File: src/rtl/math_add_96_pkg.sv
// rtl/math_add_96_pkg.sv - widths, latencies and in-flight tag type for the shared 96-bit adder
package math_add_96_pkg;

    localparam int ADD96_W     = 96;
    localparam int ADD96_SUM_W = 97;
    localparam int ADD96_LAT   = 3;
    localparam int ARB_LAT     = ADD96_LAT + 1;
    // Wide enough for the largest supported requester count (8).
    localparam int TAG_ID_W    = 3;

    typedef struct packed {
        logic                valid;
        logic [TAG_ID_W-1:0] id;
    } add96_tag_t;

endpackage

File: src/rtl/math_rr_arb.sv
// rtl/math_rr_arb.sv - round-robin grant with pointer register; MATH_ADD_96_ARB_PRIO0_EN gives requester 0 absolute priority
module math_rr_arb #(
    parameter int NUM_REQ = 4,
    parameter int ID_W    = 2
) (
    input  logic               clk,
    input  logic               rst,
    input  logic               en,
    input  logic [NUM_REQ-1:0] req,
    output logic [NUM_REQ-1:0] grant,
    output logic [ID_W-1:0]    grant_id,
    output logic               grant_valid
);

    logic [ID_W-1:0] ptr;
    logic [ID_W-1:0] ptr_nxt;
    logic            found;
    logic            prio_hit;
    int              idx;

    always_comb begin
        found    = 1'b0;
        grant_id = '0;
        idx      = 0;
        for (int i = 0; i < NUM_REQ; i++) begin
            idx = int'(ptr) + i;
            if (idx >= NUM_REQ) begin
                idx = idx - NUM_REQ;
            end
            if (!found && req[idx]) begin
                found    = 1'b1;
                grant_id = ID_W'(idx);
            end
        end
`ifdef MATH_ADD_96_ARB_PRIO0_EN
        prio_hit = req[0];
        if (prio_hit) begin
            found    = 1'b1;
            grant_id = '0;
        end
`else
        prio_hit = 1'b0;
`endif
        grant_valid = en & found;
        grant       = grant_valid ? (NUM_REQ'(1) << grant_id) : '0;
    end

    // A priority grant to requester 0 leaves the rotation where it was.
    always_comb begin
        ptr_nxt = ptr;
        if (grant_valid && !prio_hit) begin
            ptr_nxt = (grant_id == ID_W'(NUM_REQ - 1)) ? '0 : grant_id + 1'b1;
        end
    end

    always_ff @(posedge clk or posedge rst) begin
        if (rst) begin
            ptr <= '0;
        end else begin
            ptr <= ptr_nxt;
        end
    end

endmodule

File: src/rtl/math_add_96_arb.sv
// rtl/math_add_96_arb.sv - shares one 96-bit adder among NUM_REQ requesters and routes sums back by tag
// Optional: MATH_ADD_96_ARB_PRIO0_EN (requester 0 absolute priority, implemented in math_rr_arb).
module math_add_96_arb
    import math_add_96_pkg::*;
#(
    parameter int NUM_REQ = 4,
    parameter int ID_W    = 2
) (
    input  logic                       clk,
    input  logic                       rst,
    input  logic                       hold,
    input  logic [NUM_REQ-1:0]         req_valid,
    output logic [NUM_REQ-1:0]         req_ready,
    input  logic [NUM_REQ*ADD96_W-1:0] req_dina,
    input  logic [NUM_REQ*ADD96_W-1:0] req_dinb,
    output logic [NUM_REQ-1:0]         rsp_valid,
    output logic [ADD96_SUM_W-1:0]     rsp_sum,
    output logic                       add_ena,
    output logic                       add_rst,
    output logic [ADD96_W-1:0]         add_dina,
    output logic [ADD96_W-1:0]         add_dinb,
    input  logic [ADD96_SUM_W-1:0]     add_dout
);

    logic               rst_q;
    logic [ID_W-1:0]    grant_id;
    logic               grant_valid;
    logic [ADD96_W-1:0] sel_a;
    logic [ADD96_W-1:0] sel_b;
    add96_tag_t         tag_pipe [ARB_LAT];
    add96_tag_t         tag_out;

    // Stretches the adder reset one clock past rst; ena must stay low meanwhile.
    always_ff @(posedge clk or posedge rst) begin
        if (rst) begin
            rst_q <= 1'b1;
        end else begin
            rst_q <= 1'b0;
        end
    end

    assign add_rst = rst_q;
    assign add_ena = ~rst_q & ~hold;

    math_rr_arb #(
        .NUM_REQ (NUM_REQ),
        .ID_W    (ID_W)
    ) u_rr_arb (
        .clk         (clk),
        .rst         (rst),
        .en          (add_ena),
        .req         (req_valid),
        .grant       (req_ready),
        .grant_id    (grant_id),
        .grant_valid (grant_valid)
    );

    always_comb begin
        sel_a = req_dina[int'(grant_id)*ADD96_W +: ADD96_W];
        sel_b = req_dinb[int'(grant_id)*ADD96_W +: ADD96_W];
    end

    // Tag stages advance only with add_ena so they stay aligned with the adder pipeline.
    always_ff @(posedge clk or posedge rst) begin
        if (rst) begin
            add_dina <= '0;
            add_dinb <= '0;
            for (int i = 0; i < ARB_LAT; i++) begin
                tag_pipe[i] <= '0;
            end
        end else if (add_ena) begin
            if (grant_valid) begin
                add_dina <= sel_a;
                add_dinb <= sel_b;
            end
            tag_pipe[0].valid <= grant_valid;
            tag_pipe[0].id    <= TAG_ID_W'(grant_id);
            for (int i = 1; i < ARB_LAT; i++) begin
                tag_pipe[i] <= tag_pipe[i-1];
            end
        end
    end

    assign tag_out   = tag_pipe[ARB_LAT-1];
    assign rsp_valid = (tag_out.valid && add_ena) ? (NUM_REQ'(1) << tag_out.id) : '0;
    assign rsp_sum   = add_dout;

endmodule

File: config.mk
export PLATFORM = ihp-sg13g2
export DESIGN_NAME = math_add_96_arb
export DESIGN_NICKNAME = d
export VERILOG_FILES = /design/src/rtl/math_add_96_pkg.sv /design/src/rtl/math_rr_arb.sv /design/src/rtl/math_add_96_arb.sv
export SDC_FILE = /design/constraint.sdc
export NUM_CORES = 1
export LEC_CHECK = 0
export BUFFER_PORTS_ARGS = -buffer_cell sg13g2_buf_2
export CAP_MARGIN = 20
export CORE_AREA = 22 22 383 386
export CTS_BUF_LIST = sg13g2_buf_4 sg13g2_buf_8
export CTS_CLUSTER_SIZE = 4
export DETAILED_ROUTE_END_ITERATION = 8
export DIE_AREA = 0 0 405 408
export GPL_TIMING_DRIVEN = 0
export MAX_ROUTING_LAYER = Metal4
export PLACE_DENSITY = 0.44
export SLEW_MARGIN = 20
export SYNTH_ARGS = -nofsm -noshare
export SYNTH_HDL_FRONTEND = slang
export SYNTH_SLANG_ARGS = --single-unit
File: constraint.sdc
create_clock -name clk -period 14.65 [get_ports clk]
set_input_delay 2.93 -clock clk [delete_from_list [all_inputs] [get_ports clk]]
set_output_delay 2.93 -clock clk [all_outputs]
set_load 0.01 [all_outputs]
==> impl.org <==
** Power
- Total power for the finished layout comes to 2.442 mW.
- Proportion of total power due to net switching :: 30.81%
- Relative contribution of sequential cells to total power :: 40.3%
- For this design the ratio of total power to cell area is 56.17 mW/mm^2.
- Summed over all cells, the static leakage comes to 5660 nW.
- Internal power contribution :: 1.684 mW
- IR analysis of the VDD net gives a maximum drop of 838.5 uV.
- The share of total power dissipated in combinational logic is 37.6%.
- In this run, the clock network consumes 22.1% of the power.
- Summed over all nets, the switching power comes to 0.7525 mW.

** Final layout
- Leaving out fill and tap cells, the most frequent cell in the layout is sg13g2_buf_2.
- After the last flow step, the layout net total stands at 4396.
- The top cell types in the final layout, fill and taps aside, are sg13g2_buf_2, sg13g2_nor2_1, sg13g2_buf_1.
- With fillers left out, the area of the finished cells amounts to 0.04347 sq mm.
- ANT cells :: 0
- Area overhead of the layout relative to synthesis :: 42.36%
- Share of final-layout standard cells stronger than drive strength 1 :: 36.29%

** Placement
- In this run the cell area measured after placement is 0.04194 sq mm.
- During placement, the flow inserted port buffers numbering 1070.
- Routability-driven placement finished with a final weighted congestion of 0.8433.
- HPWL after detailed placement :: 141.5 mm

** Floorplan
- Die area :: 0.1652 sq mm
- The floorplan step defined a core boundary enclosing 0.1308 sq mm.
- Number of top-level pins :: 1171
- The initial utilization of the core area, before any placement, comes to 23.35%.
- From bottom edge to top edge, the die measures 408 microns.
- Die extent in x :: 405 microns
- Well Taps :: 0
- In this run the core area contains 96 standard-cell rows.

** Drt
- Routed length on Metal3 :: 77.46 mm
- Wirelength, routed :: 161.7 mm
- Average wire per standard cell :: 45.86 microns
- Routed vias :: 20923
- After detailed routing, the wire length on Metal2 is 80.99 mm.
- Average vias per placed instance :: 5.932
- Number of nets with antenna violations after detailed routing :: 0
- In this run the top signal layer used is Metal4.
- Remaining design rule violation count :: 0
- DR iter-0 viols :: 1272
- Routed length on Metal4 :: 3.281 mm
- DR pass1 iterations :: 5

** Clock network
- The tree is rooted in a sg13g2_buf_8.
- The number of gates resized after CTS was 0.
- In this run, post-CTS hold repair placed 0 buffers.
- Setup bufs post-CTS :: 0
- For this design, the sink count on the clock tree is 207.
- The later pin in the worst-skew pair is clocked with a latency of 0.33 ns.
- Number of buffers added by the clock tree synthesis step :: 61
- Clock tree from TritonCTS :: done
- Deepest level of the CTS H-tree :: 3
- Clock Tree Buf Depth :: 3
- Clock-pin slew was measured on the worst setup and hold paths at 0.03 ns.

** Synthesis
- Netlist Area Pre-Place :: 0.03054 sq mm
- Number of instances in the synthesized netlist :: 2158
- Of the synthesized area, sequential elements account for 33.21%.
- Synth warn :: 1
- Number of flip-flops and latches in the synthesized netlist :: 207
- Synthesized area divided by synthesized cell count :: 14.15 sq um
- Number of different library cells in the post-synthesis netlist :: 26
- When the netlist entered floorplanning its net count stood at 3030.

** Critical path
- Critical path data arrival time :: 5.01 ns
- By startpoint and endpoint, the worst setup path is classified as input pin to primary output.
- Capture instance of the worst register-to-register path :: add_dinb[38]
- Worst setup EP type :: primary output
- STA puts the critical path data required time at 11.72 ns.
- Worst reg2reg path depth :: 13
- The startpoint identified for the worst register-to-register timing path is u_rr_arb.ptr[1].
- Setup slack on the worst reg-to-reg path comes out at 12.04 ns.
- Critical path startpoint category :: input pin
- Max FO, Critical Path :: 8
- Slowest library cell on the worst path :: sg13g2_buf_1
- Following the worst setup path forward leads to its endpoint at req_ready[2].
- The signal on the critical path passes through buf_2 > buf_8 > buf_1 > nand2_1 > a221oi_1 > buf_2 > buf_16 > buf_16 > buf_1 > buf_16 > buf_1 > nor3_1 > buf_2.
- In this design, the stage delay of the slowest critical-path cell is 0.48 ns.
- In this run the worst setup path begins at req_valid[3].

** Hold path
- The worst hold path passes through 2 cells.
- The worst hold path belongs to the class flip-flop to flip-flop.

** STA
- In the final timing run, aggregate negative setup slack is 0 ns.
- Maximum clock frequency :: 126.0 MHz
- Setup repair after global routing left no endpoint under its margin.
- Period utilization :: 54.18%
- The worst pin sits at a relative slew slack of 74.85%.
- Total setup violations reported at the end of the flow :: 0
- For the pin with the worst max-slew slack, the measured transition is 0.6305 ns.
- Count of final hold-check violations :: 0
- The max-fanout violation count came to 0.
- The max-slew violation total from the final report is 0.
- Between clock sinks in the finished design, the worst skew comes to 0.01147 ns.
- Minimum period implied by the final worst setup slack :: 7.938 ns

** GRT
- Entering global routing, the biggest net connects 9 pins.
- The number of antenna violations at the first check in global routing is 1.
- First-pass GRT wire length :: 211.1 mm
- Number of global-route vias before repair :: 21779
- Global routing finished with a remaining overflow of 0.
- In the global route stage, overall resource usage came out at 16.83%.

** Job
- Max-Cap Viols :: 0

** Run status
- The flow ran to the end, and the final reports show no timing, DRC or antenna violations.
[worst max-delay path: cells and delay by family]
family | cells | cell delay, ns
AO/OA/AOI/OAI | 1 | 0.14
AND/OR/NAND/NOR | 2 | 0.19
buffers and inverters | 10 | 1.74
[metal layers]
layer / vias up / GRT usage (%)
Metal3: 452 / 21.18
Metal5: - / -
Metal1: 10346 / -
Metal4: 0 / 0.2150
Metal2: 10125 / 27.92
[synthesized netlist by cell type]
master / n / area share, %
sg13g2_nor2_1: 505 / 12
sg13g2_a21oi_1: 269 / 8.0
sg13g2_dfrbpq_1: 207 / 33
sg13g2_mux2_1: 202 / 12
sg13g2_nand2_1: 197 / 4.7
sg13g2_a21o_1: 194 / 8.1
sg13g2_buf_1: 164 / 3.9
sg13g2_a221oi_1: 157 / 7.5
sg13g2_buf_2: 77 / 2.3
sg13g2_nor2b_1: 44 / 1.3
sg13g2_nand2b_1: 43 / 1.3
sg13g2_buf_8: 37 / 2.9
sg13g2_buf_4: 23 / 1.1
sg13g2_inv_1: 8 / 0.14
sg13g2_buf_16: 6 / 0.89
sg13g2_o21ai_1: 6 / 0.18
sg13g2_nor3_1: 5 / 0.15
sg13g2_a22oi_1: 3 / 0.11
sg13g2_and2_1: 2 / 0.059
sg13g2_nand3_1: 2 / 0.059
sg13g2_or2_1: 2 / 0.059
sg13g2_and3_1: 1 / 0.042
sg13g2_inv_4: 1 / 0.036
sg13g2_nor4_2: 1 / 0.071
sg13g2_tiehi: 1 / 0.024
sg13g2_xnor2_1: 1 / 0.048
[power by group through the flow]
| stage | clock network, mW | logic (mW) | registers (mW) |
|---|---|---|---|
| after global placement | 0 | 0.879 | 1.00 |
| final | 0.540 | 0.919 | 0.983 |
| after floorplan | 0 | 0.462 | 1.01 |
| after CTS | 0.539 | 0.925 | 0.984 |
| after detailed placement | 0 | 0.922 | 0.988 |
| after global routing | 0.568 | 0.999 | 0.995 |
[sequential cells by signal (all words and copies together) (netlist names)]
signal        cells
add_dina         96
add_dinb         96
tag_pipe          9
tag_out           3
u_rr_arb.ptr      2
add_rst           1
[cell type report]
type,instances,area (sq um)
repair buffers,1303,11400
fillers,9096,87340
clock buffers,65,1533
flip-flops and latches,207,10140
inverters,9,54.43
plain buffers,307,3368
tie cells,1,7.258
clock inverters,1,5.443
multi-input cells,1634,16970
[how the worst min path moves through the flow]
stage / from / endpoint / slack [ns]
finish: tag_pipe[5] / tag_out[1] / 0.29
global route: tag_pipe[5] / tag_out[1] / 0.32
CTS: tag_pipe[5] / tag_out[1] / 0.29
detailed placement: tag_pipe[5] / tag_out[1] / 0.28
global placement: tag_pipe[5] / tag_out[1] / 0.27
floorplan: tag_pipe[5] / tag_out[1] / 0.26
[stage by stage]
stage                     worst slack (ns)  hold WS [ns]  utilization, %  std cells
final                                6.712        0.2863           33.23       3527
after global routing                 6.501        0.3219           33.23       3527
after CTS                            6.605        0.2853           33.23       3527
after detailed placement             6.604        0.2788           32.06       3461
after global placement               5.480        0.2730           30.77       3228
after floorplan                      7.978        0.2623               -       2158
[cells by family after synthesis]
logic type / after synthesis / synth area share [%]
flip-flops: 207 / 33.21
multiplexers: 202 / 12.00
other: 1 / 0.02377
buffers and inverters: 316 / 11.21
XOR/XNOR: 1 / 0.04753
AO/OA/AOI/OAI: 629 / 23.81
AND/OR/NAND/NOR: 802 / 19.71
No activity file was read; power rests on OpenSTA's default activity.
